`config.mk`:
```
export PLATFORM = asap7
export DESIGN_NAME = lsu
export DESIGN_NICKNAME = d
export VERILOG_FILES = /design/src/rtl/lsu_pkg.sv /design/src/rtl/lsu_load_extend.sv /design/src/rtl/lsu.sv
export SDC_FILE = /design/constraint.sdc
export NUM_CORES = 1
export LEC_CHECK = 0
export BUFFER_PORTS_ARGS = -buffer_cell BUFx2_ASAP7_75t_R
export CORE_MARGIN = 0.75
export CORE_UTILIZATION = 53
export CORNER = TC
export CTS_BUF_LIST = BUFx16f_ASAP7_75t_R
export CTS_CLUSTER_SIZE = 40
export DETAILED_ROUTE_END_ITERATION = 7
export GPL_ROUTABILITY_DRIVEN = 0
export HOLD_SLACK_MARGIN = 12.0
export PLACE_DENSITY = 0.79
export SETUP_SLACK_MARGIN = 10.0
export SYNTH_ARGS = -nofsm -noshare
export SYNTH_HDL_FRONTEND = slang
export SYNTH_SLANG_ARGS = --single-unit
export TNS_END_PERCENT = 5
```
`constraint.sdc`:
```
# times in ps, capacitances in fF
create_clock -name clk -period 307 [get_ports clk]
set_clock_uncertainty 10 [all_clocks]
set_input_delay 30.7 -clock clk [delete_from_list [all_inputs] [get_ports clk]]
set_output_delay 30.7 -clock clk [all_outputs]
set_load 1 [all_outputs]
```
`src/rtl/lsu_pkg.sv`:
```
// Shared definitions for the load/store unit: funct3 encodings and FSM states.
package lsu_pkg;

    localparam logic [2:0] F3_B  = 3'b000;
    localparam logic [2:0] F3_H  = 3'b001;
    localparam logic [2:0] F3_W  = 3'b010;
    localparam logic [2:0] F3_BU = 3'b100;
    localparam logic [2:0] F3_HU = 3'b101;

    typedef enum logic {
        ST_IDLE   = 1'b0,
        ST_RMW_WR = 1'b1
    } state_t;

endpackage

```
`src/rtl/lsu_load_extend.sv`:
```
// Load lane select and sign/zero extension of a full dmem word.
module lsu_load_extend
    import lsu_pkg::*;
#(
    parameter int unsigned Width = 32
) (
    input  logic [Width-1:0] word,
    input  logic [1:0]       addr,
    input  logic [2:0]       funct3,
    output logic [Width-1:0] data
);

    logic [7:0]  byte_lane;
    logic [15:0] half_lane;

    always_comb begin
        case (addr)
            2'd0:    byte_lane = word[7:0];
            2'd1:    byte_lane = word[15:8];
            2'd2:    byte_lane = word[23:16];
            default: byte_lane = word[31:24];
        endcase
        half_lane = addr[1] ? word[31:16] : word[15:0];

        case (funct3)
            F3_B:    data = {{(Width-8){byte_lane[7]}}, byte_lane};
            F3_H:    data = {{(Width-16){half_lane[15]}}, half_lane};
            F3_BU:   data = {{(Width-8){1'b0}}, byte_lane};
            F3_HU:   data = {{(Width-16){1'b0}}, half_lane};
            default: data = word;
        endcase
    end

endmodule

```
`src/rtl/lsu.sv`:
```
// MEM-stage load/store unit: drives a word-addressed dmem, doing read-modify-write for SB/SH.
module lsu
    import lsu_pkg::*;
#(
    parameter int unsigned Width = 32
) (
    input  logic             clk,
    input  logic             rst,
    input  logic             req_valid,
    output logic             req_ready,
    input  logic             req_we,
    input  logic [2:0]       req_funct3,
    input  logic [Width-1:0] req_addr,
    input  logic [Width-1:0] req_wdata,
    output logic             resp_valid,
    output logic [Width-1:0] resp_rdata,
    output logic             resp_err,
    output logic [Width-1:0] mem_addr,
    output logic             mem_we,
    output logic [Width-1:0] mem_wr_data,
    input  logic [Width-1:0] mem_rd
);

    state_t           state, state_next;
    logic [Width-1:0] hold_addr, hold_data;
    logic [Width-1:0] load_data, merged;
    logic             accept, illegal, misaligned, access_err;
    logic             resp_valid_next, resp_err_next, hold_load;
    logic [Width-1:0] resp_rdata_next;

    assign req_ready = (state == ST_IDLE);
    assign accept    = req_valid & req_ready & ~rst;

    lsu_load_extend #(.Width(Width)) u_load_extend (
        .word   (mem_rd),
        .addr   (req_addr[1:0]),
        .funct3 (req_funct3),
        .data   (load_data)
    );

    always_comb begin
        if (req_we)
            illegal = !(req_funct3 inside {F3_B, F3_H, F3_W});
        else
            illegal = !(req_funct3 inside {F3_B, F3_H, F3_W, F3_BU, F3_HU});
        misaligned = ((req_funct3 == F3_H || req_funct3 == F3_HU) && req_addr[0]) ||
                     ((req_funct3 == F3_W) && (req_addr[1:0] != 2'b00));
        access_err = illegal | misaligned;
    end

    always_comb begin
        merged = mem_rd;
        if (req_funct3 == F3_B) begin
            case (req_addr[1:0])
                2'd0:    merged[7:0]   = req_wdata[7:0];
                2'd1:    merged[15:8]  = req_wdata[7:0];
                2'd2:    merged[23:16] = req_wdata[7:0];
                default: merged[31:24] = req_wdata[7:0];
            endcase
        end else if (req_addr[1]) begin
            merged[31:16] = req_wdata[15:0];
        end else begin
            merged[15:0] = req_wdata[15:0];
        end
    end

    always_comb begin
        state_next      = state;
        resp_valid_next = 1'b0;
        resp_err_next   = 1'b0;
        resp_rdata_next = '0;
        hold_load       = 1'b0;
        mem_addr        = req_addr;
        mem_we          = 1'b0;
        mem_wr_data     = '0;
        case (state)
            ST_IDLE: begin
                if (accept) begin
                    resp_valid_next = 1'b1;
                    if (access_err) begin
                        resp_err_next = 1'b1;
                    end else if (!req_we) begin
                        resp_rdata_next = load_data;
                    end else if (req_funct3 == F3_W) begin
                        mem_we      = 1'b1;
                        mem_wr_data = req_wdata;
                    end else begin
                        // sub-word store: read now, write the merged word next cycle
                        resp_valid_next = 1'b0;
                        hold_load       = 1'b1;
                        state_next      = ST_RMW_WR;
                    end
                end
            end
            ST_RMW_WR: begin
                mem_addr        = hold_addr;
                mem_we          = ~rst;
                mem_wr_data     = hold_data;
                resp_valid_next = 1'b1;
                state_next      = ST_IDLE;
            end
            default: state_next = ST_IDLE;
        endcase
    end

    always_ff @(posedge clk) begin
        if (rst) begin
            state      <= ST_IDLE;
            resp_valid <= 1'b0;
            resp_err   <= 1'b0;
            resp_rdata <= '0;
            hold_addr  <= '0;
            hold_data  <= '0;
        end else begin
            state      <= state_next;
            resp_valid <= resp_valid_next;
            resp_err   <= resp_err_next;
            resp_rdata <= resp_rdata_next;
            if (hold_load) begin
                hold_addr <= req_addr;
                hold_data <= merged;
            end
        end
    end

endmodule

```
Word-level counts from Yosys, hierarchy flattened
Index checks and enable logic that the tools add are counted.
Widths: inputs -> output; s select.

operators by class
  add/subtract/negate cells = 0
  multiply operators = 0
  divide/modulo/power cells = 0
  magnitude comparators = 0
  eq/ne operators = 6
  shift operators = 0
  muxes and demuxes = 33
  bitwise operators = 6
  reduce and logical (&&, ||, !) cells = 14

operators with widths
  kind                number
  $mux 32             6
  $pmux 32 s4         1
  $pmux 32 s2         1
  $mux 16             3
  $mux 8              4
  $pmux 8 s3          1
  $mux 1              14
  $eq 3x3->1 const B  2
  $pmux 1 s2          3
  $reduce_or 3->1     2
  $reduce_bool 5->1   1
  $reduce_or 5->1     1
  $eq 3x1->1 const B  1
  $eq 3x2->1 const B  1
  $logic_not 3->1     1
  $not 1->1           3
  $reduce_bool 3->1   1
  $and 1x1->1         2
  $eq 2x1->1 const B  1
  $eq 2x2->1 const B  1
  $logic_and 1x1->1   2
  $logic_not 1->1     2
  $logic_not 2->1     1
  $logic_or 1x1->1    2
  2 further kinds     2

word-level totals
  register bits = 99
  bits in latches = 0
  bits in writable memories = 0
  memory bits (read-only) = 0
  input bits = 103
  output and inout bits = 100
  word-level logic and storage cells = 65
  memories = 0

Longest topological paths before layout
Gate-level depths: netlist of the first run.

  word-level depth = 8
  gate-level depth with buffers = 8
  gate-level depth less buffers = 6

By module
Synthesis of the first run repeated with hierarchy kept, for this count alone.

second synthesis, totals
  cell total of the unflattened synthesis = 769
  area, all modules = 89.973 µm²

modules (own cells, without submodules)
  module           instances  cells each  area an instance (µm²)  sequential area each (µm²)
  lsu              1          637         76.793                  28.868
  lsu_load_extend  1          132         13.180                  0.000

Least setup slack after synthesis of the first run
No wires, ideal clock.

  kind = flip-flop to output port
  start point = register state
  end point = output mem_wr_data[10]
  arrival time = 230.2 ps
  data required time = 266.3 ps
  path slack = 36.1 ps
  stages on the path, launching flop included = 6
  cells stage by stage = DFFHQNx1 BUFx2 AND3x1 AND5x2 BUFx3 AO22x2

on the way
  longest elaborated chain between the ends = 5

RTL lines
  what                       RTL line    text
  start, declared            lsu.sv:24   state_t state, state_next;
  start signal, assigned     lsu.sv:115  state <= state_next;
  $not 1->1                  --
  $and 1x1->1 (2 in series)  lsu.sv:32   assign accept = req_valid & req_ready & ~rst;
  $mux 32                    lsu.sv:78   if (accept) begin
  $pmux 32 s2 (*)            lsu.sv:76   case (state)
  end, declared              lsu.sv:20   output logic [Width-1:0] mem_wr_data,

Every way passes the cells marked *; elsewhere a longest branch is shown, timed or not.

Final worst setup path of the first run
  start point = register state
  end point = output mem_addr[5]

on the way
  longest elaborated chain between the ends = 1

RTL lines
  what           RTL line   text
  $mux 32        lsu.sv:76
  end, declared  lsu.sv:18  output logic [Width-1:0] mem_addr,

Every way passes these cells.

==> results by stage, run 1 <==
Die:
- The top-level port count is 203.
- Measured along the y axis, the die boundary spans 13.9 microns.
- The placeable core region is 150 sq um.
- The floorplan step set the die width to 13.9 microns.
- The die area is 194 sq um.
- The number of placement rows is 45.
- The initial core utilization is 54.4%.

Yosys:
- Counting distinct cell types in the post-synthesis netlist gives 32.
- The synthesis warning total is 1.
- Averaged over all synthesized cells, the footprint is 0.123 sq um.
- Summing the sequential cell areas from Yosys gives 35.3% of the chip area.
- The net count after synthesis is 766.
- The number of synthesized register bits is 99.
- The synthesized netlist occupies a cell area of 81.7 sq um.
- The gate count of the mapped netlist is 663.

STA:
- Setup repair after global routing could not meet its margin everywhere.
- For this run, the top clock speed supported by timing is 3320 MHz.
- The relative slew slack is 57.7%.
- Adding up every negative setup slack in the final design gives 0 ps.
- Dividing the final minimum period by the clock period gives 98.2%.
- The clock period minus worst slack is 302 ps.
- For the pin with the worst max-slew slack, the measured transition is 135 ps.
- The total count of hold-check failures in the final report came to 0.
- Across all hold checks on the routed design, the worst slack comes to 14.2 ps.
- Setup violations remaining at the end of the flow were counted as 0.
- The max-slew violation count came to 0.

Cells and area:
- The fraction of layout cells with a size suffix above 1 is 59.0%.
- The sequential cells in the finished layout cover a total of 28.9 sq um.
- The number of filler instances in the final layout is 764.
- The area occupied by multi-input gates is 44.5 sq um.
- The synthesis-to-finish area growth is 27.1%.
- The final standard cell area without fillers is 104 sq um.
- The antenna diode instance count is 0.
- At the end of the flow, the number of nets in the layout was 980.

Setup path:
- Walking the worst path, the cells encountered are BUFx3 -> INVx4 -> BUFx12f -> NAND2x1 -> OA21x2 -> BUFx2.
- STA classifies the critical path startpoint as a flip-flop.
- The worst register-to-register path ends at hold_addr[16].
- The startpoint-to-endpoint class of the critical path is reg -> out.
- The slowest stage of the critical path belongs to the cell DFFHQNx1_ASAP7_75t_R.
- The setup check on the worst reg-to-reg path leaves a slack of 44 ps.
- The worst stage delay on the critical path is 55 ps.
- Of all nets on the critical path, the largest fanout is 34.
- The required time of the critical path is 266 ps.
- The worst register-to-register path begins at state.
- For the worst setup path, the data arrival time is 261 ps.
- The kind of end point of the critical path is a primary output.
- Counting cells, the worst reg-to-reg path comes to 6.

Routing:
- The per-cell via count in the routed design is 7.38.
- The routed wire length is 2120 microns.
- The amount of wire on M3 after detailed routing is 1010 microns.
- The total via count after detailed routing is 7171.
- The post-detailed-route count of antenna-violating nets is 0.
- The first detailed-routing pass took 4 iterations.
- The detailed router put a total of 712 microns of wire on M2.
- Detailed routing placed a total of 286 microns of wire on M4.
- After detailed routing, the average wire length per cell comes to 2.18 microns.
- In the routed design, unresolved DRC markers number 0.
- The first-iteration detailed-routing DRC count is 242.

Clock tree:
- The maximum level of the CTS H-tree is 3.
- Clock-pin slew was measured on the worst setup and hold paths at 17 ps.
- The buffer type at the clock tree root is BUFx16f_ASAP7_75t_R.
- Counting along the longest clock path gives a buffer depth of 2.
- The insertion delay of the later-clocked pin in the worst-skew pair is 50 ps.
- TritonCTS created 9 clock buffers.
- The TritonCTS clock tree is built.
- The clock sink count is 99.

Run status:
- The run finished with clean final reports.

Pwr:
- The internal power is 731 uW.
- The net switching fraction of the power is 24.6%.
- Combinational cells account for 15.8% of the total power.
- Dividing total power by cell area gives a power density of 9320 nW/um^2.
- Sequential cells account for 41.1% of the total power.
- The maximum ir drop on the vdd rail is 4.71 mV.
- The proportion of power drawn by the clock network is 43.1%.
- The analysis attributes to cell leakage a power of 0.106 uW.
- The power dissipated by switching net loads is 238 uW.

Worst hold path:
- The worst hold path belongs to the class in -> reg.
- In this run the most critical hold path is launched from rst.
- The endpoint of the worst hold path is hold_data[8].
- The worst hold path stage count is 4.

Global routing:
- Global routing used 3.63% of the available M4 tracks.
- The first global-routing pass estimated 3270 microns of wire.
- The via count of the first global-routing pass is 6825.
- The M2 capacity usage during global routing is 29.5%.
- For this run, global-route usage on M3 was measured as 26.0%.
- The global-route usage over all layers is 13.2%.
- Entering global routing, the biggest net connects 65 pins.
- The busiest metal layer after global routing is M2.
- The total overflow left after global routing is 0.

Placed design:
- The count of buffers inserted at the top-level ports is 202.
- The detailed-placement wirelength estimate is 1560 microns.
- The post-placement cell area is 96.8 sq um.

Run:
- Across the run, the number of max-cap violations was 0.
## registers in the layout, indices dropped and copies added (netlist names)
| signal | count |
|---|---|
| resp_err | 1 |
| hold_addr | 32 |
| hold_data | 32 |
| resp_rdata | 32 |
| state | 1 |
| resp_valid | 1 |
## cell families (layout without fill, tap and decap cells)
family                 after synthesis  after routing  share of synthesized area, %
AOI/OAI and AO/OA                  271            271                          37.4
buffers and inverters              138            357                          10.2
DFF                                 99             99                          35.3
and+or+nand+nor                    155            155                          17.1
## worst max-delay path by stage
stage,cells after the start,from,slack (ps),endpoint
2_1_floorplan,5,state,36,mem_wr_data[10]
3_3_place_gp,7,req_addr[1],20,resp_rdata[27]
3_5_place_dp,7,req_funct3[0],15,mem_wr_data[0]
4_1_cts,5,state,6,mem_wr_data[31]
5_1_grt,5,state,2,mem_wr_data[0]
6_report,6,state,5,mem_addr[5]
## Yosys cell counts, drive strengths merged
master | count | area (sq um)
NAND2 | 69 | 6.09
OAI21 | 1 | 0.117
OR3 | 21 | 1.84
AND5 | 1 | 0.292
OA21 | 95 | 9.70
AOI21 | 1 | 0.117
AO22 | 45 | 6.34
AND4 | 2 | 0.204
AO221 | 1 | 0.146
OR4 | 1 | 0.102
AND3 | 14 | 1.22
NOR2 | 7 | 0.612
AO33 | 7 | 1.02
AND2 | 31 | 2.71
OR2 | 8 | 0.700
DFFHQN | 99 | 28.9
OA211 | 56 | 6.53
OAI22 | 2 | 0.292
INV | 80 | 3.56
AO32 | 10 | 1.17
AO21 | 44 | 3.85
BUF | 58 | 4.78
NOR3 | 1 | 0.160
OA22 | 8 | 1.17
OA33 | 1 | 0.146
## power groups by stage
stage	Combinational, uW	Clock [uW]	Sequential (uW)
2_1_floorplan	92.6	0	409
3_3_place_gp	142	0	409
3_5_place_dp	144	0	409
4_1_cts	152	419	399
5_1_grt	160	430	398
6_report	153	417	398
## area by class of cell
cell class	count	share of cell area, %
clock buffer	11	3.40
inverter	80	3.47
multi-input combinational	426	42.9
sequential	99	27.8
timing repair buffer	261	19.5
clock inverter	5	0.449
tap	90	2.53
## critical path: cells and delay by family, from the launching register on
kind / cells / cell delay, ps
DFF: 1 / 55
AOI/OAI and AO/OA: 1 / 24
buffers and inverters: 4 / 96
and+or+nand+nor: 1 / 22
## per-stage QoR
step                setup WS, ps  cells  total power [uW]  utilization [%]
global placement            20.5    919               551             64.4
global route                1.99    972               988             69.2
detailed placement          15.4    919               553             64.4
CTS                         5.73    970               969             69.0
finish                      5.38    972               969             69.2
floorplan                   36.1    663               501                -
## cells in the final DEF, fill, tap and decap left out
cell                  count
OR3x1_ASAP7_75t_R        21
AO22x2_ASAP7_75t_R       30
AO22x1_ASAP7_75t_R       15
INVx4_ASAP7_75t_R         1
AO221x1_ASAP7_75t_R       1
OAI21x1_ASAP7_75t_R       1
OA33x2_ASAP7_75t_R        1
AO33x2_ASAP7_75t_R        7
NAND2x1_ASAP7_75t_R      68
OAI22x1_ASAP7_75t_R       2
AO21x1_ASAP7_75t_R       44
BUFx10_ASAP7_75t_R        2
INVx1_ASAP7_75t_R        76
AND5x2_ASAP7_75t_R        1
AND4x1_ASAP7_75t_R        2
BUFx16f_ASAP7_75t_R      11
BUFx12f_ASAP7_75t_R       2
NOR2x1_ASAP7_75t_R        7
AOI21x1_ASAP7_75t_R       1
NOR3x1_ASAP7_75t_R        1
AO32x1_ASAP7_75t_R       10
OR4x1_ASAP7_75t_R         1
INVx2_ASAP7_75t_R         3
AND2x2_ASAP7_75t_R       31
BUFx2_ASAP7_75t_R       237
BUFx3_ASAP7_75t_R        14
NAND2x2_ASAP7_75t_R       1
AND3x2_ASAP7_75t_R        1
AND3x1_ASAP7_75t_R       13
OR2x2_ASAP7_75t_R         8
DFFHQNx1_ASAP7_75t_R     99
BUFx4f_ASAP7_75t_R        1
OA21x2_ASAP7_75t_R       95
OA22x2_ASAP7_75t_R        8
INVx6_ASAP7_75t_R         2
INVx5_ASAP7_75t_R         1
INVx3_ASAP7_75t_R         2
BUFx6f_ASAP7_75t_R        5
OA211x2_ASAP7_75t_R      56
## per-layer routing
layer	up-vias	share of wire (%)
M2	3655	34
M4	130	14
M6	0	0
M7	-	0
M5	0	5.0
M1	2755	-
M3	631	48
## what timing repair did
item | in CTS | in global routing
gates resized for setup | 6 | 5
setup buffers | 0 | 0
pin swaps | 0 | 1
hold endpoints to repair | 33 | 0
setup endpoints to repair | 50 | 54
cloned | 0 | 2
hold buffers | 35 | 0
(Power assumes the default switching activity.)
==> run 2: changes to the inputs <==
- PLACE_DENSITY: 0.79 -> 0.8
==> results by stage, run 2 (synthesized netlist as in run 1, its figures left out) <==
Setup path:
- The dominant delay contributor by cell family on the critical path is simple AND/OR/NAND/NOR gates.
- The dominant cell type by count on the critical path is BUFx2_ASAP7_75t_R.
- The critical path is of the in -> out type.
- The worst reg2reg path depth came to 6 (unchanged).
- STA classifies the critical path endpoint as a primary output.
- The slowest stage of the critical path belongs to the cell AND5x2_ASAP7_75t_R.
- The largest driver fanout on the critical path is 11 (-68%).
- The signal on the critical path passes through BUFx2 -> OR4x1 -> NAND2x1 -> AND5x2 -> BUFx6f -> AO22x2 -> BUFx2.
- The required time of the critical path is 266 ps (about the same).
- The instance count on the critical path came to 7 (+1).
- The sum of buffers and inverters on the critical path is 3 (-1).
- The worst setup path is launched from an input pin.
- The worst stage delay on the critical path is 58 ps (+3 ps).
- The arrival time at the worst endpoint was 259 ps (-2 ps).

Routing:
- The first-iteration detailed-routing DRC count is 219 (-9.5%).
- The post-detailed-route wirelength per cell was 2.16 microns (-0.87%).
- The post-detailed-route count of antenna-violating nets came to 0 (unchanged).
- The routed wire length is 2100 microns (-0.66%).
- The per-cell via count in the routed design is 7.37 (-0.14%).
- The total via count after detailed routing is 7176 (+0.070%).
- The total DRC errors in the routed layout is 0 (unchanged).
- The count of TritonRoute iterations in the first routing pass is 3 (-1).

Pwr:
- The leakage dissipation is 0.106 uW (+0.45%).
- The maximum ir drop on the vdd rail was 3.44 mV (-27%).
- The areal power density over the cells is 8760 nW/um^2 (-6.1%).

STA:
- The max-slew violation count is 0 (unchanged).
- The highest clock rate is 3340 MHz (+0.74%).
- The final number of setup-violating endpoints was 0 (unchanged).
- The total count of hold-check failures in the final report came to 0 (unchanged).
- The relative slew slack is 61.0% (+3.3 points).
- The actual slew at the worst max-slew pin is 125 ps (-10.6 ps).
- The clock period minus worst slack came to 299 ps (-2.22 ps).
- Setup repair after global routing could not meet its margin everywhere.
- The final worst-path cycle share is 97.5% (-0.72 points).
- The worst hold margin is 14.0 ps (-0.226 ps).
- The final total negative setup slack is 0 ps (unchanged).

Die:
- The number of placement rows was 45 (unchanged).
- The placeable core region came to 150 sq um (unchanged).
- The initial core utilization is 54.4% (unchanged).
- The die area was 194 sq um (unchanged).
- The top-level port count is 203 (unchanged).
- The die boundary width came to 13.9 microns (unchanged).
- The vertical die dimension is 13.9 microns (unchanged).

Cells and area:
- The post-layout net count is 983 (+0.31%).
- The antenna diode instance count is 0 (unchanged).
- The largest registers in the layout are hold_addr x32, hold_data x32, resp_rdata x32.
- Leaving out fill and tap cells, the most frequent cells in the layout are BUFx2_ASAP7_75t_R (236), DFFHQNx1_ASAP7_75t_R (99), OA21x2_ASAP7_75t_R (95), INVx1_ASAP7_75t_R (77), NAND2x1_ASAP7_75t_R (68).
- The most frequent standard cell in the layout excluding fill and tap cells is BUFx2_ASAP7_75t_R.
- The synthesis-to-finish area growth was 27.1% (about the same).
- The fraction of layout cells with a size suffix above 1 is 58.9% (about the same).

Global routing:
- The via count of the first global-routing pass came to 6781 (-0.64%).
- The pin count of the biggest net entering global routing is 65 (unchanged).
- The global-route usage over all layers is 13.2% (+0.065 points).
- The wire length of the first global-routing pass is 3270 microns (about the same).
- The overall overflow remaining after global route is 0 (unchanged).

Worst hold path:
- The worst hold path stage count is 4 (unchanged).
- The path class of the tightest hold or removal check is in -> reg.

Clock tree:
- The maximum level of the CTS H-tree was 3 (unchanged).
- The buffer depth of the longest clock path is 2 (unchanged).
- The clock buffer count from CTS was 9 (unchanged).
- The clock sink count was 99 (unchanged).
- The TritonCTS clock tree is built.
- The insertion delay of the later-clocked pin in the worst-skew pair is 48 ps (-2 ps).
- The clock-pin slew on the worst setup and hold paths came to 12 ps (-5 ps).
- The buffer type at the clock tree root is BUFx16f_ASAP7_75t_R.

Placed design:
- The detailed-placement wirelength estimate was 1550 microns (-1.0%).
- The count of buffers inserted at the top-level ports is 202 (unchanged).

Run status:
- The flow ran to the end, and the final reports show no timing, DRC or antenna violations.

Run:
- The max capacitance violation total was 0 (unchanged).
-- run 2: changes by cell type in the layout (fill, tap and decap cells not counted), moves of 2 or more --
| cell | before | now |
|---|---|---|
| BUFx3_ASAP7_75t_R | 14 | 17 |
| BUFx12f_ASAP7_75t_R | 2 | 4 |
| BUFx16f_ASAP7_75t_R | 11 | 9 |
| INVx6_ASAP7_75t_R | 2 | 0 |
-- run 2: timing repair --
item                                    4_1_cts  5_1_grt
gates cloned                                  3        0
endpoints found under the setup margin       62       56
pin swaps                                     2        1
hold buffers                                 34        0
hold endpoints to repair                     33        0
setup buffers                                 1        0
gates resized for setup                      12        5
-- run 2: per-layer routing --
metal	wire length, microns	part of all wire [%]	track usage [%]	up-vias
M3	995	47	26.2	556
M7	0	0	0	-
M5	109	5.2	4.59	0
M6	0	0	0	0
M4	289	14	4.29	120
M2	707	34	29.4	3740
M1	-	-	-	2760
-- run 2: path summary, 6_finish.rpt --
| check | slack [ps] | startpoint | end |
|---|---|---|---|
| max | 8 | req_addr[0] | mem_wr_data[24] |
| min reg2reg | 56 | hold_data[8] | hold_data[8] |
| min | 14 | req_valid | resp_valid |
| max reg2reg | 35 | state | resp_rdata[27] |
-- run 2: where the power goes --
group	leakage [uW]	switching, uW	internal, uW
logic	0.0793	72.1	81.7
clock network	0.00501	150	208
registers	0.0217	3.14	396
total	0.106	225	685
-- run 2: final cells by class --
| type | count | area [sq um] |
|---|---|---|
| Clock buffer | 9 | 2.89 |
| Fill cell | 769 | 46.4 |
| Multi-Input combinational cell | 426 | 44.6 |
| Tap cell | 90 | 2.62 |
| Sequential cell | 99 | 28.9 |
| Inverter | 80 | 3.62 |
| Timing Repair Buffer | 264 | 20.8 |
| Clock inverter | 6 | 0.408 |
-- run 2: metrics by stage --
| stage | power, uW | worst slack (ps) | util [%] | std cells | instance area, sq um |
|---|---|---|---|---|---|
| floorplan | 501 | 36.1 | - | 663 | 81.7 |
| global placement | 551 | 19.2 | 64.5 | 921 | 96.9 |
| detailed placement | 552 | 14.5 | 64.5 | 921 | 96.9 |
| CTS | 910 | 7.39 | 68.9 | 974 | 104 |
| global route | 929 | 3.57 | 69.1 | 974 | 104 |
| finish | 910 | 7.60 | 69.1 | 974 | 104 |
-- run 2: worst register-to-register path: cells and delay by family, from the launching register on --
| family | cells | stage delay [ps] |
|---|---|---|
| buf+inv | 3 | 90 |
| simple gates | 2 | 68 |
| flops | 1 | 57 |
| compound gates | 1 | 36 |
==> run 3: changes to the inputs <==
- CELL_PAD_IN_SITES_DETAIL_PLACEMENT: unset -> 1
- CELL_PAD_IN_SITES_GLOBAL_PLACEMENT: unset -> 2
- CORE_UTILIZATION: 53 -> 32
- PLACE_DENSITY: 0.8 -> unset
- PLACE_DENSITY_LB_ADDON: unset -> 0.1
==> results by stage, run 3 (synthesized netlist as in run 1, its figures left out) <==
Global routing:
- The via count of the first global-routing pass is 7049 (+4.0%).
- The wire length of the first global-routing pass is 3730 microns (+14%).
- The pin count of the biggest net entering global routing is 65 (unchanged).
- The global-route usage over all layers is 9.65% (-3.6 points).
- The overall overflow remaining after global route is 0 (unchanged).

Setup path:
- The worst reg2reg path depth is 7 (+1).
- The critical path goes through AND3x4 -> AND5x2 -> BUFx6f -> AO22x2 -> BUFx2.
- The largest driver fanout on the critical path came to 9 (-2).
- The sum of buffers and inverters on the critical path is 2 (-1).
- The startpoint-to-endpoint class of the critical path is reg -> out.
- The worst stage delay on the critical path came to 60 ps (+2 ps).
- The kind of end point of the critical path is a primary output.
- The endpoint of the most critical register-to-register path is hold_data[11].
- The worst setup path is launched from a flip-flop.
- The arrival time at the worst endpoint was 267 ps (+8 ps).
- The required time of the critical path is 266 ps (about the same).
- Among all stages on the critical path, the largest delay is contributed by DFFHQNx1_ASAP7_75t_R.
- In this run the critical register-to-register path is launched from state.
- The kind of cell with the highest combined delay along the critical path is simple AND/OR/NAND/NOR gates.
- The reg2reg setup slack is 17 ps (-18 ps).

Routing:
- The total via count after detailed routing was 7179 (+0.042%).
- The routed length on M4 is 180 microns (-38%).
- The amount of wire on M3 after detailed routing was 1160 microns (+17%).
- The post-detailed-route count of antenna-violating nets came to 0 (unchanged).
- The routed wire length came to 2490 microns (+18%).
- The first-iteration detailed-routing DRC count is 137 (-37%).
- The total DRC errors in the routed layout is 0 (unchanged).
- The post-detailed-route wirelength per cell came to 2.47 microns (+15%).
- The M2 routed wirelength after detailed routing is 1030 microns (+46%).
- The per-cell via count in the routed design is 7.14 (-3.1%).
- The count of TritonRoute iterations in the first routing pass is 4 (+1).

Worst hold path:
- The worst hold path stage count is 2 (-2).
- The endpoint of the worst hold path is resp_rdata[7].
- In this run the worst hold path is classified as in -> reg.
- The launch point of the worst hold path is mem_rd[7].

Pwr:
- The leakage dissipation came to 0.109 uW (+3.2%).
- The areal power density over the cells is 9050 nW/um^2 (+3.3%).
- The maximum ir drop on the vdd rail is 3.87 mV (+13%).

Placed design:
- The count of buffers inserted at the top-level ports is 202 (unchanged).
- The detailed-placement wirelength estimate came to 1840 microns (+19%).
- The post-placement cell area is 97.8 sq um (+0.89%).

Cells and area:
- The antenna diode instance count is 0 (unchanged).
- The fraction of layout cells with a size suffix above 1 is 59.4% (+0.50 points).
- In the final layout, the registers with the most flip-flops are hold_addr x32, hold_data x32, resp_rdata x32.
- The synthesis-to-finish area growth is 29.7%.
- Leaving out fill and tap cells, the most frequent cell in the layout is BUFx2_ASAP7_75t_R.
- The total area of sequential cells is 28.9 sq um (unchanged).
- The final standard cell area without fillers is 106 sq um (+2.0%).
- The area occupied by multi-input gates is 44.8 sq um (+0.33%).
- The number of filler instances in the final layout is 1643 (+110%).
- The post-layout net count is 988 (+0.51%).
- The library cells used most frequently in the layout, excluding fill and tap cells, are BUFx2_ASAP7_75t_R (209), DFFHQNx1_ASAP7_75t_R (99), OA21x2_ASAP7_75t_R (95), INVx1_ASAP7_75t_R (79), NAND2x1_ASAP7_75t_R (66).

Clock tree:
- TritonCTS built the clock tree.
- The clock-pin slew on the worst setup and hold paths is 12 ps (about the same).
- The insertion delay of the later-clocked pin in the worst-skew pair is 48 ps (about the same).
- The buffer type at the clock tree root is BUFx16f_ASAP7_75t_R.
- The clock buffer count from CTS is 9 (unchanged).
- The buffer depth of the longest clock path is 2 (unchanged).
- The clock sink count was 99 (unchanged).
- The maximum level of the CTS H-tree was 3 (unchanged).

Die:
- The die boundary width is 17.5 microns (+26%).
- The die area is 306 sq um (+58%).
- The number of placement rows is 58 (+29%).
- The placeable core region is 249 sq um (+66%).
- The vertical die dimension is 17.5 microns (+26%).
- The top-level port count is 203 (unchanged).
- The initial core utilization is 32.8% (-22 points).

STA:
- The max-slew violation count was 0 (unchanged).
- The total count of hold-check failures in the final report is 0 (unchanged).
- The actual slew at the worst max-slew pin is 133 ps (+8.65 ps).
- The final number of setup-violating endpoints is 4 (+4).
- The clock period minus worst slack is 308 ps (+8.47 ps).
- The final worst slack is -0.865 ps (-8.47 ps).
- The final worst-path cycle share is 100% (+2.8 points).
- Setup repair after global routing could not meet its margin everywhere.
- The worst hold margin is 14.8 ps (+0.838 ps).
- The highest clock rate came to 3250 MHz (-2.8%).
- The relative slew slack is 58.3% (-2.7 points).

Run status:
- The final reports fail on setup timing.
- The flow ran to the end, but the final reports show violations.

Run:
- The max capacitance violation total is 0 (unchanged).
==> run 3: cell types whose count changed in the layout (fill, tap and decap cells not counted), moves of 3 or more <==
cell | before | now
BUFx16f_ASAP7_75t_R | 9 | 12
BUFx2_ASAP7_75t_R | 236 | 209
BUFx4f_ASAP7_75t_R | 0 | 3
BUFx12f_ASAP7_75t_R | 4 | 0
BUFx6f_ASAP7_75t_R | 6 | 10
BUFx3_ASAP7_75t_R | 17 | 45
==> run 3: metal layers <==
layer | vias up | GRT usage, % | part of all wire, %
M7 | - | 0 | 0
M6 | 0 | 0 | 0
M5 | 0 | 3.27 | 4.5
M4 | 130 | 2.58 | 7.2
M3 | 402 | 18.9 | 47
M2 | 3876 | 22.3 | 41
M1 | 2771 | - | -
==> run 3: area by class of cell <==
cell class	instances	area share [%]
multi-input cells	426	42.3
repair buffers	269	20.3
clock buffers	11	3.33
flip-flops and latches	99	27.2
inverters	80	3.43
clock inverters	5	0.261
well taps	116	3.19
==> run 3: what timing repair did <==
item | 4_1_cts | 5_1_grt
hold endpoints to repair | 32 | 0
endpoints found under the setup margin | 63 | 63
gates cloned | 3 | 1
pin swaps | 11 | 16
setup buffers | 1 | 1
hold buffers | 34 | 0
resized for setup | 39 | 16
==> run 3: worst max-delay path by stage <==
stage	cells after the start	startpoint	end
finish	5	state	mem_wr_data[31]
detailed placement	7	req_addr[0]	mem_wr_data[5]
floorplan	5	state	mem_wr_data[10]
global route	5	state	mem_wr_data[30]
CTS	5	state	mem_wr_data[30]
global placement	7	req_funct3[0]	mem_wr_data[7]
==> run 3: report_power, final <==
part	leakage, uW	total, uW	switching (uW)	internal (uW)
registers	0.0217	398	3.21	395
clock network	0.00586	404	154	249
logic	0.0818	157	74.7	82.1
total	0.109	959	232	727
==> run 3: metrics by stage <==
step           power [uW]  util [%]  worst slack, ps  cells  setup TNS (ps)
2_1_floorplan         501         -             36.1    663               0
3_3_place_gp          556      39.2             13.8    950               0
3_5_place_dp          556      39.2             11.3    950               0
4_1_cts               965      42.2            0.496   1004               0
5_1_grt               983      42.5            -6.40   1006           -82.3
6_report              959      42.5           -0.865   1006           -1.75
